$ cat src/rtl/riscv_tag_trap_ctrl.sv
// DIFT tag-violation trap controller: squashes the offending EX instruction,
// captures its PC and cause, and raises a trap request until the controller acks.
module riscv_tag_trap_ctrl #(
    parameter int TIMEOUT_CYCLES = 255,
    parameter int CNT_WIDTH      = 16
) (
    input  logic                 clk,
    input  logic                 rst,
    input  logic                 enable_i,
    input  logic                 ex_valid_i,
    input  logic                 exception_i_tag,
    input  logic                 check_s1_i_tag,
    input  logic                 check_s2_i_tag,
    input  logic                 check_d_i_tag,
    input  logic                 operand_a_i_tag,
    input  logic                 operand_b_i_tag,
    input  logic                 result_i_tag,
    input  logic [31:0]          pc_ex_i,
    input  logic                 trap_ack_i,
    input  logic                 clear_i,
    output logic                 trap_req_o,
    output logic [31:0]          trap_pc_o,
    output logic [2:0]           trap_cause_o,
    output logic                 stall_o,
    output logic                 squash_o,
    output logic                 fatal_o,
    output logic                 lost_o,
    output logic [CNT_WIDTH-1:0] trap_cnt_o,
    output logic [1:0]           o_dbg_state
);

    typedef enum logic [1:0] {S_IDLE, S_REQ, S_DRAIN, S_FATAL} state_t;

    localparam int TO_W = (TIMEOUT_CYCLES > 1) ? $clog2(TIMEOUT_CYCLES) : 1;
    localparam logic [TO_W-1:0] TO_LAST = TO_W'((TIMEOUT_CYCLES > 0) ? TIMEOUT_CYCLES - 1 : 0);

    state_t               r_state;
    logic [TO_W-1:0]      r_to_cnt;
    logic                 r_trap_req;
    logic                 r_stall;
    logic                 r_fatal;
    logic                 r_lost;
    logic [31:0]          r_pc;
    logic [2:0]           r_cause;
    logic [CNT_WIDTH-1:0] r_cnt;

    logic                 w_hit;
    logic                 w_hit_idle;
    logic                 w_timeout;
    logic [2:0]           w_cause;

    assign w_hit      = enable_i & ex_valid_i & exception_i_tag;
    assign w_hit_idle = w_hit & (r_state == S_IDLE);
    assign w_cause    = {check_d_i_tag  & result_i_tag,
                         check_s2_i_tag & operand_b_i_tag,
                         check_s1_i_tag & operand_a_i_tag};
    assign w_timeout  = (TIMEOUT_CYCLES != 0) && (r_to_cnt == TO_LAST);

    // Handshake: trap_req_o holds high with a stable pc/cause until the first
    // edge that samples trap_ack_i=1; that edge completes the transfer.
    always_ff @(posedge clk) begin
        if (rst) begin
            r_state    <= S_IDLE;
            r_to_cnt   <= '0;
            r_trap_req <= 1'b0;
            r_stall    <= 1'b0;
            r_fatal    <= 1'b0;
            r_lost     <= 1'b0;
            r_pc       <= '0;
            r_cause    <= '0;
            r_cnt      <= '0;
        end else begin
            case (r_state)
                S_IDLE: begin
                    if (w_hit) begin
                        r_state    <= S_REQ;
                        r_trap_req <= 1'b1;
                        r_stall    <= 1'b1;
                        r_to_cnt   <= '0;
                        r_pc       <= pc_ex_i;
                        r_cause    <= w_cause;
                    end
                end
                S_REQ: begin
                    if (trap_ack_i) begin
                        r_state    <= S_DRAIN;
                        r_trap_req <= 1'b0;
                    end else if (w_timeout) begin
                        r_state    <= S_FATAL;
                        r_trap_req <= 1'b0;
                        r_fatal    <= 1'b1;
                    end else begin
                        r_to_cnt   <= r_to_cnt + TO_W'(1);
                    end
                end
                S_DRAIN: begin
                    r_state <= S_IDLE;
                    r_stall <= 1'b0;
                end
                default: r_state <= S_FATAL;
            endcase

            // Clear wins over a busy drop; an accepted hit in the same cycle still counts.
            if (clear_i) begin
                r_lost <= 1'b0;
                r_cnt  <= w_hit_idle ? CNT_WIDTH'(1) : '0;
            end else begin
                if (w_hit && (r_state != S_IDLE))
                    r_lost <= 1'b1;
                if (w_hit_idle && !(&r_cnt))
                    r_cnt <= r_cnt + CNT_WIDTH'(1);
            end
        end
    end

    assign squash_o     = w_hit_idle & ~rst;
    assign trap_req_o   = r_trap_req;
    assign trap_pc_o    = r_pc;
    assign trap_cause_o = r_cause;
    assign stall_o      = r_stall;
    assign fatal_o      = r_fatal;
    assign lost_o       = r_lost;
    assign trap_cnt_o   = r_cnt;
    assign o_dbg_state  = r_state;

endmodule

$ cat config.mk
export PLATFORM = asap7
export DESIGN_NAME = riscv_tag_trap_ctrl
export DESIGN_NICKNAME = d
export VERILOG_FILES = /design/src/rtl/riscv_tag_trap_ctrl.sv
export SDC_FILE = /design/constraint.sdc
export NUM_CORES = 1
export LEC_CHECK = 0
export BUFFER_PORTS_ARGS = -buffer_cell BUFx2_ASAP7_75t_R
export CORE_ASPECT_RATIO = 1.75
export CORE_MARGIN = 1.2
export CORE_UTILIZATION = 30
export CORNER = TC
export DETAILED_ROUTE_END_ITERATION = 8
export PLACE_DENSITY = 0.51
export SLEW_MARGIN = 20
export SYNTH_ARGS = -nofsm -noshare
export SYNTH_HDL_FRONTEND = slang
export SYNTH_SLANG_ARGS = --single-unit
$ cat constraint.sdc
# times in ps, capacitances in fF
create_clock -name clk -period 344 [get_ports clk]
set_input_delay 0 -clock clk [delete_from_list [all_inputs] [get_ports clk]]
set_output_delay 0 -clock clk [all_outputs]
set_load 5 [all_outputs]
==> metrics.csv, run 1 <==
stage;metric;value;unit
timing;fin. max-slew vios;0;
global_route;Tot GR Track Use;6.22;%
drt;DR vias/cell;5.42;
synth;Syn Nets;364;
drt;drt pass-1 iters;4;
layout;Multi-input gate area;18.6;sq um
cts;Clock Tree Buf Depth;2;
critical_path;critical path peak fanout;7;
floorplan;DIE HEIGHT;17.9;microns
synth;most frequent cell after synthesis;DFFHQNx1;
placed_design;routability cong.;0.528;
drt;post-route DRC violation count;0;
cts;clock root cell;BUFx4;
critical_path;Critical Path RT;394;ps
critical_path;crit path launch;trap_cnt_o[3];
synth;Post-synth top cells;DFFHQNx1, INVx1, OA211x2;
cts;post-CTS sizing;0;
pwr;Sw Pwr;131;uW
pwr;clock share of power;37.7;%
critical_path;RR Startpoint;trap_cnt_o[3];
global_route;first-pass GRT wire length;1620;microns
timing;Setup-failing EPs final;0;
synth;area leader, netlist;DFFHQNx1;
pwr;Sw Ratio;25.5;%
floorplan;Die ar.;202;sq um
synth;top cell type's share of synthesized area;45.9;%
synth;top post-synthesis cells by area;DFFHQNx1, OA211x2, OR2x2;
layout;share of cells above drive strength 1;61.7;%
placed_design;dpl hpwl;728;microns
timing;Clock Skew;5.18;ps
timing;final hold viol count;0;
pwr;Internal Power;385;uW
synth;Async SR Flop Fraction;0;%
timing;RSZ-0062 raised after global routing;no;
drt;final WL;1030;microns
global_route;vias in the first global route;3622;
floorplan;num ports;103;
synth;register area share after synthesis;45.9;%
floorplan;row count;56;
layout;FF+latch area;19.0;sq um
timing;max_slew headroom;67.2;%
timing;part of the cycle the worst path needs;88.6;%
critical_path;r2r setup slk;39;ps
floorplan;Initial Util;31.1;%
cts;TritonCTS clock tree;built;
synth;netlist area before placement;41.3;sq um
pwr;sequential power share;45.4;%
cts;clock buffer count from CTS;9;
global_route;total grt overflow;0;
floorplan;Core Footprint;133;sq um
critical_path;crit path kind;reg2reg;
synth;FF+latch count, synth;65;
drt;Vias;3561;
synth;Syn Inst Count;319;
timing;TNS Setup;0;ps
drt;1st-iter DRT viols;35;
critical_path;critical path arrival;355;ps
cts;clock latency on the worst-skew pair;63;ps
critical_path;CP Capture Type;register;
critical_path;crit path launch type;register;
placed_design;placed instance area;51.6;sq um
pwr;static leakage;0.0597;uW
synth;synth warn;1;
timing;Worst-Margin Slew;105;ps
cts;Worst-path clk slew;23;ps
drt;Post-DRT Antenna Nets;0;
pwr;maximum vdd drop;2.63;mV
synth;ys flop type;DFFHQNx1;
placed_design;I/O Buffers;102;
pwr;Tot Pwr;516;uW
layout;final net count;585;
cts;clock sinks;65;
layout;ant diodes;0;
flow_run;MaxCap Viol Count;0;
hold_path;worst hold start;pc_ex_i[10];
drt;Routed WL per cell;1.56;microns
hold_path;Hold Crit Class;in2reg;
outcome;outcome;complete, no violations;
layout;Area Growth Syn to Fin;50.4;%
synth;syn_area_per_cell;0.130;sq um
timing;post-layout minimum cycle time;305;ps
timing;WHS;2.63;ps
timing;maximum clock frequency;3.28;GHz
pwr;power share of the combinational group;16.8;%
floorplan;Die Span X;11.3;microns
layout;Final Cell Area;62.2;sq um
global_route;largest net degree at the start of global routing;36;
synth;Distinct cells, synth;28;
cts;depth of the CTS H-tree;3;
layout;number of fill cells in the layout;728;
pwr;PwrDens;8300;nW/um^2
-- worst max-delay path: stages, from the launching register on --
cell      delay, ps
DFFHQNx1         65
OR5x1            66
OR4x2            64
NAND3x2          33
OR5x2            35
AND3x2           28
-- path summary, 6_finish.rpt --
check | end | cells past startpoint
worst max-delay path | trap_cnt_o[14] | 5
worst min-delay path | trap_pc_o[10] | 4
worst max register to register | trap_cnt_o[14] | 5
worst min register to register | lost_o | 1
-- flip-flops by register name, indices dropped and copies added, names as in the netlist --
| name | flops |
|---|---|
| trap_req_o | 1 |
| lost_o | 1 |
| r_to_cnt | 8 |
| trap_cause_o | 3 |
| fatal_o | 1 |
| stall_o | 1 |
| trap_pc_o | 32 |
| o_dbg_state | 2 |
| trap_cnt_o | 16 |
-- area by class of cell --
class                           count  area share, %
Inverter                           61           4.29
Multi-Input combinational cell    178           29.9
Timing Repair Buffer              225           26.6
Clock buffer                       12           2.84
Sequential cell                    65           30.5
Tap cell                          112           5.25
Clock inverter                      4          0.563
-- power by group through the flow --
stage / registers (uW) / clock network [uW] / logic, uW
after global placement: 244 / 0 / 65.9
after floorplan: 243 / 0 / 46.0
after global routing: 235 / 205 / 91.2
after detailed placement: 244 / 0 / 66.2
final: 234 / 195 / 86.9
after CTS: 234 / 198 / 85.5
-- repair_timing --
| action | CTS | global route |
|---|---|---|
| endpoints found under the setup margin | 0 | 0 |
| setup buffers | 0 | 0 |
| hold buffers | 106 | 10 |
| endpoints found under the hold margin | 47 | 10 |
-- metal layers --
layer | share of wire [%] | GRT usage (%) | vias to the layer above | wire, microns
M3 | 51 | 13.7 | 141 | 523
M1 | - | - | 1503 | -
M2 | 36 | 11.2 | 1865 | 370
M5 | 5.4 | 3.06 | 0 | 56
M6 | 0 | 0 | 0 | 0
M7 | 0 | 0 | - | 0
M4 | 7.5 | 2.20 | 52 | 77
-- logic make-up (layout without fill, tap and decap cells) --
logic type,after synthesis,in the layout,synth area share (%)
XOR/XNOR,4,4,1.55
flip-flops,65,65,45.9
AO/OA/AOI/OAI,72,72,19.7
buffers and inverters,76,302,9.17
AND/OR/NAND/NOR,102,102,23.7
-- metrics by stage --
step | worst slack (ps) | utilization (%) | cells
2_1_floorplan | 48.7 | - | 319
3_3_place_gp | 39.8 | 38.8 | 525
3_5_place_dp | 38.1 | 38.8 | 525
4_1_cts | 39.9 | 46.2 | 647
5_1_grt | 31.2 | 46.7 | 657
6_report | 39.2 | 46.7 | 657
-- layout by cell type (no fill, tap or decap), types with 6 or more instances in the layout --
cell type  synthesis  layout
AND2x2             9       9
AND3x1            13      13
AO21x1            13      13
AOI21x1            7       7
BUFx2             13     218
BUFx3              2       6
BUFx4              0       9
DFFHQNx1          65      65
INVx1             61      61
NAND2x1            8       8
NOR2x1            10      10
OA211x2           40      40
OAI21x1            7       7
OR2x2             34      34
OR3x1              8       8
OR4x1              6       6
Note: power is estimated with default switching activity, not from simulation.
==> run 2, diff against run 1 <==
--- a/config.mk
+++ b/config.mk
@@ -11,7 +11,7 @@
 export CORE_UTILIZATION = 30
 export CORNER = TC
 export DETAILED_ROUTE_END_ITERATION = 8
-export PLACE_DENSITY = 0.51
+export PLACE_DENSITY_LB_ADDON = 0.3
 export SLEW_MARGIN = 20
 export SYNTH_ARGS = -nofsm -noshare
 export SYNTH_HDL_FRONTEND = slang
==> run 2 against run 1 <==
Effect of this change: register-to-register slack got worse by 5 ps; die area unchanged; global-route usage is 0.14 points higher; clock skew is 1.5 ps lower; routed wire length grew 0.68%.
==> metrics.csv, run 2 (synthesis results as in run 1) <==
stage;metric;value;unit
drt;final WL;1040;microns
pwr;static leakage;0.0575;uW
layout;FF+latch area;19.0;sq um
hold_path;Hold Crit Class;in2reg;
critical_path;CP Capture Type;register;
critical_path;Critical Path RT;394;ps
timing;final setup margin;34.5;ps
critical_path;Max stage delay cell, worst path;DFFHQNx1;
placed_design;DP Worst Slack;34.3;ps
hold_path;Hold Path Depth;4;
timing;maximum clock frequency;3.23;GHz
cts;clock root cell;BUFx4;
floorplan;Die ar.;202;sq um
placed_design;I/O Buffers;102;
cts;Worst-path clk slew;22;ps
critical_path;crit path launch type;register;
drt;1st-iter DRT viols;114;
drt;drt pass-1 iters;3;
cts;depth of the CTS H-tree;3;
layout;max reg flops;32;
timing;TNS Setup;0;ps
global_route;total grt overflow;0;
cts;clock sinks;65;
layout;commonest non-fill, non-tap cell in the layout;BUFx2;
timing;Setup-failing EPs final;0;
pwr;Tot Pwr;491;uW
layout;commonest non-fill, non-tap cells in the layout;BUFx2, DFFHQNx1, INVx1;
floorplan;row count;56;
drt;DR vias/cell;5.54;
layout;number of fill cells in the layout;702;
floorplan;Core Footprint;133;sq um
critical_path;crit-path cells;OR5x1 > OR4x2 > NAND3x2 > OR5x2 > AND3x2;
drt;post-route DRC violation count;0;
global_route;first-pass GRT wire length;1660;microns
floorplan;DIE HEIGHT;17.9;microns
drt;Post-DRT Antenna Nets;0;
layout;Area Growth Syn to Fin;47.2;%
pwr;maximum vdd drop;2.62;mV
placed_design;placed instance area;51.4;sq um
hold_path;Hold Path Sink;trap_pc_o[18];
floorplan;Die Span X;11.3;microns
critical_path;r2r setup slk;35;ps
global_route;vias in the first global route;3577;
critical_path;Crit path max-delay family;simple AND/OR/NAND/NOR gates;
critical_path;crit path kind;reg2reg;
cts;Clock Tree Buf Depth;2;
drt;Vias;3564;
hold_path;worst hold start;pc_ex_i[18];
layout;final net count;571;
global_route;largest net degree at the start of global routing;38;
placed_design;placed insts;523;
cts;post-CTS sizing;0;
cts;clock latency on the worst-skew pair;61;ps
placed_design;routability cong.;0.507;
timing;final hold viol count;0;
critical_path;R2R Path End;trap_cnt_o[14];
layout;post-route insts no fill;643;
critical_path;reg2reg path depth;5;
global_route;Tot GR Track Use;6.36;%
layout;Final Cell Area;60.8;sq um
flow_run;MaxCap Viol Count;0;
pwr;PwrDens;8070;nW/um^2
timing;fin. max-slew vios;0;
timing;max_slew headroom;34.8;%
cts;TritonCTS clock tree;built;
timing;post-layout minimum cycle time;309;ps
cts;clock buffer count from CTS;9;
critical_path;crit path buf inv count;0;
timing;part of the cycle the worst path needs;90.0;%
placed_design;dpl hpwl;718;microns
critical_path;critical path peak fanout;7;
outcome;outcome;complete, no violations;
floorplan;num ports;103;
critical_path;RR Startpoint;trap_cnt_o[0];
layout;Multi-input gate area;18.6;sq um
drt;Routed WL per cell;1.61;microns
critical_path;critical path arrival;359;ps
layout;ant diodes;0;
timing;Clock Skew;3.70;ps
floorplan;Initial Util;31.1;%
layout;share of cells above drive strength 1;60.6;%
critical_path;slowest cell delay on critical path;73;ps
timing;Worst-Margin Slew;209;ps
timing;RSZ-0062 raised after global routing;no;
run 2: routing by layer:
metal / wire, microns / GRT usage, %
M2: 369 / 12.3
M3: 524 / 13.5
M4: 95 / 2.26
M5: 46 / 2.84
M6: 0 / 0
M7: 0 / 0
run 2: tightest hold or removal path: stages:
cell	delay, ps
BUFx2	15
BUFx2	17
BUFx2	17
OA211x2	30
run 2: final cells by class:
class / count / share of cell area (%)
Inverter: 61 / 4.39
Tap cell: 112 / 5.37
Clock buffer: 15 / 2.90
Multi-Input combinational cell: 178 / 30.6
Timing Repair Buffer: 211 / 25.5
Clock inverter: 1 / 0.120
Sequential cell: 65 / 31.2
run 2: report_power, final:
part | switching [uW] | internal (uW)
combinational | 39.4 | 44.9
sequential | 2.65 | 232
clock | 78.4 | 93.5
total | 120 | 371
run 2: how the worst max path moves through the flow:
stage               slack (ps)          start             end  cells past startpoint
global route                27  trap_cnt_o[0]  trap_cnt_o[14]                      5
floorplan                   49  trap_cnt_o[0]  trap_cnt_o[14]                      5
finish                      35  trap_cnt_o[0]  trap_cnt_o[14]                      5
CTS                         35  trap_cnt_o[0]  trap_cnt_o[14]                      5
detailed placement          34  trap_cnt_o[0]  trap_cnt_o[14]                      5
global placement            36  trap_cnt_o[0]  trap_cnt_o[14]                      5
run 2: per-stage QoR:
stage / hold WS [ps] / util [%]
2_1_floorplan: 13.1 / -
3_5_place_dp: 33.4 / 38.6
3_3_place_gp: 33.9 / 38.6
4_1_cts: 0.0347 / 45.0
5_1_grt: 0.0162 / 45.7
6_report: 2.77 / 45.7
run 2: timing repair:
item,CTS,global route
hold endpoints to repair,47,12
setup buffers,0,0
hold buffers,92,12
==> run 3, diff against run 2 <==
--- a/config.mk
+++ b/config.mk
@@ -7,7 +7,7 @@
 export LEC_CHECK = 0
 export BUFFER_PORTS_ARGS = -buffer_cell BUFx2_ASAP7_75t_R
 export CORE_ASPECT_RATIO = 1.75
-export CORE_MARGIN = 1.2
+export CORE_MARGIN = 2
 export CORE_UTILIZATION = 30
 export CORNER = TC
 export DETAILED_ROUTE_END_ITERATION = 8
==> run 3 against run 2 <==
Effect of this change: core utilization rose by 0.12 points; register-to-register slack improved by 6 ps; global-route usage fell by 1.1 points; die area rose by 24%; setup slack improved by 6.2 ps; non-clock buffer count rose by 2; critical path depth did not move; critical endpoint unchanged; largest power group unchanged.
==> metrics.csv, run 3 (synthesis results as in run 1) <==
stage;metric;value;unit
critical_path;crit path kind;reg2reg;
placed_design;dpl hpwl;793;microns
timing;Clock Skew;3.54;ps
pwr;sequential power share;47.5;%
layout;Area Growth Syn to Fin;47.5;%
drt;Post-DRT Antenna Nets;0;
drt;post-route DRC violation count;0;
drt;Vias;3529;
layout;share of cells above drive strength 1;60.7;%
cts;depth of the CTS H-tree;3;
timing;final hold viol count;0;
floorplan;Initial Util;31.1;%
global_route;first-pass GRT wire length;1710;microns
cts;# hold bufs at CTS;91;
placed_design;I/O Buffers;102;
cts;clock root cell;BUFx4;
timing;Setup-failing EPs final;0;
timing;fin. max-slew vios;0;
layout;ant diodes;0;
layout;commonest non-fill, non-tap cells in the layout;BUFx2, DFFHQNx1, INVx1;
timing;RSZ-0062 raised after global routing;no;
hold_path;Hold Crit Class;in2reg;
global_route;largest net degree at the start of global routing;35;
critical_path;Critical Path RT;396;ps
cts;Post-CTS Setup Inserts;0;
pwr;static leakage;0.0578;uW
pwr;Sw Ratio;24.0;%
timing;max_slew headroom;74.2;%
drt;Routed WL per cell;1.70;microns
cts;clock buffer count from CTS;9;
timing;maximum clock frequency;3.30;GHz
critical_path;Max stage delay cell, worst path;OR5x1;
layout;Final Cell Area;61.0;sq um
outcome;outcome;complete, no violations;
critical_path;crit path launch type;register;
drt;final WL;1090;microns
floorplan;row count;56;
floorplan;Die ar.;251;sq um
global_route;total grt overflow;0;
timing;TNS Setup;0;ps
floorplan;num ports;103;
timing;Worst-Margin Slew;82.5;ps
placed_design;routability cong.;0.510;
floorplan;Core Footprint;133;sq um
pwr;Sw Pwr;119;uW
drt;DR vias/cell;5.48;
pwr;power share of the combinational group;17.1;%
pwr;maximum vdd drop;1.90;mV
drt;1st-iter DRT viols;31;
drt;drt pass-1 iters;2;
pwr;Internal Power;376;uW
layout;final net count;573;
layout;commonest non-fill, non-tap cell in the layout;BUFx2;
cts;post-CTS sizing;0;
critical_path;critical path peak fanout;7;
flow_run;MaxCap Viol Count;0;
pwr;clock share of power;35.4;%
floorplan;Die Span X;12.9;microns
global_route;Tot GR Track Use;5.24;%
placed_design;DP Worst Slack;38.1;ps
cts;clock sinks;65;
timing;post-layout minimum cycle time;303;ps
pwr;PwrDens;8120;nW/um^2
cts;TritonCTS clock tree;built;
cts;clock latency on the worst-skew pair;61;ps
critical_path;critical path arrival;355;ps
timing;final setup margin;40.8;ps
critical_path;slowest cell delay on critical path;66;ps
placed_design;placed instance area;51.5;sq um
layout;max reg flops;32;
cts;Clock Tree Buf Depth;2;
floorplan;DIE HEIGHT;19.5;microns
critical_path;crit-path cells;OR5x1 > OR4x2 > NAND3x2 > OR5x2 > AND3x2;
global_route;vias in the first global route;3501;
cts;Worst-path clk slew;21;ps
critical_path;CP Capture Type;register;
timing;part of the cycle the worst path needs;88.2;%
-- run 3: cell types whose count changed in the layout (fill, tap and decap cells not counted), sizes merged --
| cell | change |
|---|---|
| INV | -1 |
| BUF | +2 |
-- run 3: path summary, 6_finish.rpt --
path / start / endpoint / slack (ps) / cells after the start
min: operand_b_i_tag / trap_cause_o[1] / 4 / 5
min reg2reg: lost_o / lost_o / 54 / 1
max: trap_cnt_o[3] / trap_cnt_o[14] / 41 / 5
max reg2reg: trap_cnt_o[3] / trap_cnt_o[14] / 41 / 5
-- run 3: critical path, delay by kind of cell, from the launching register on --
family	cells	cell delay (ps)
flip-flops	1	65
AND/OR/NAND/NOR	5	227
-- run 3: final cells by class --
class | instances | area [sq um]
fill | 668 | 72.1
clock buffer | 15 | 1.88
inverter | 61 | 2.67
sequential | 65 | 19.0
tap | 112 | 3.27
timing repair buffer | 213 | 15.6
multi-input combinational | 178 | 18.6
-- run 3: layer usage --
metal  track usage (%)  vias to the layer above  wire length, microns
M4                2.26                       45                    97
M2                10.4                     1839                   411
M6                   0                        0                     0
M7                   0                        -                     0
M5                2.22                        0                    50
M3                10.7                      167                   534
M1                   -                     1478                     -
-- run 3: power by group through the flow --
stage	registers, uW	logic, uW	clock network (uW)
floorplan	243	46.0	0
global placement	244	65.8	0
detailed placement	244	66.0	0
CTS	235	82.7	179
global route	235	89.0	187
finish	235	84.8	175
-- run 3: per-stage QoR --
stage	utilization, %	instances	hold slack (ps)	total power, uW
6_report	45.8	644	3.88	495
4_1_cts	45.1	631	0.144	497
2_1_floorplan	-	319	13.1	289
3_5_place_dp	38.7	525	33.2	310
3_3_place_gp	38.7	525	32.7	310
5_1_grt	45.8	644	0.197	511
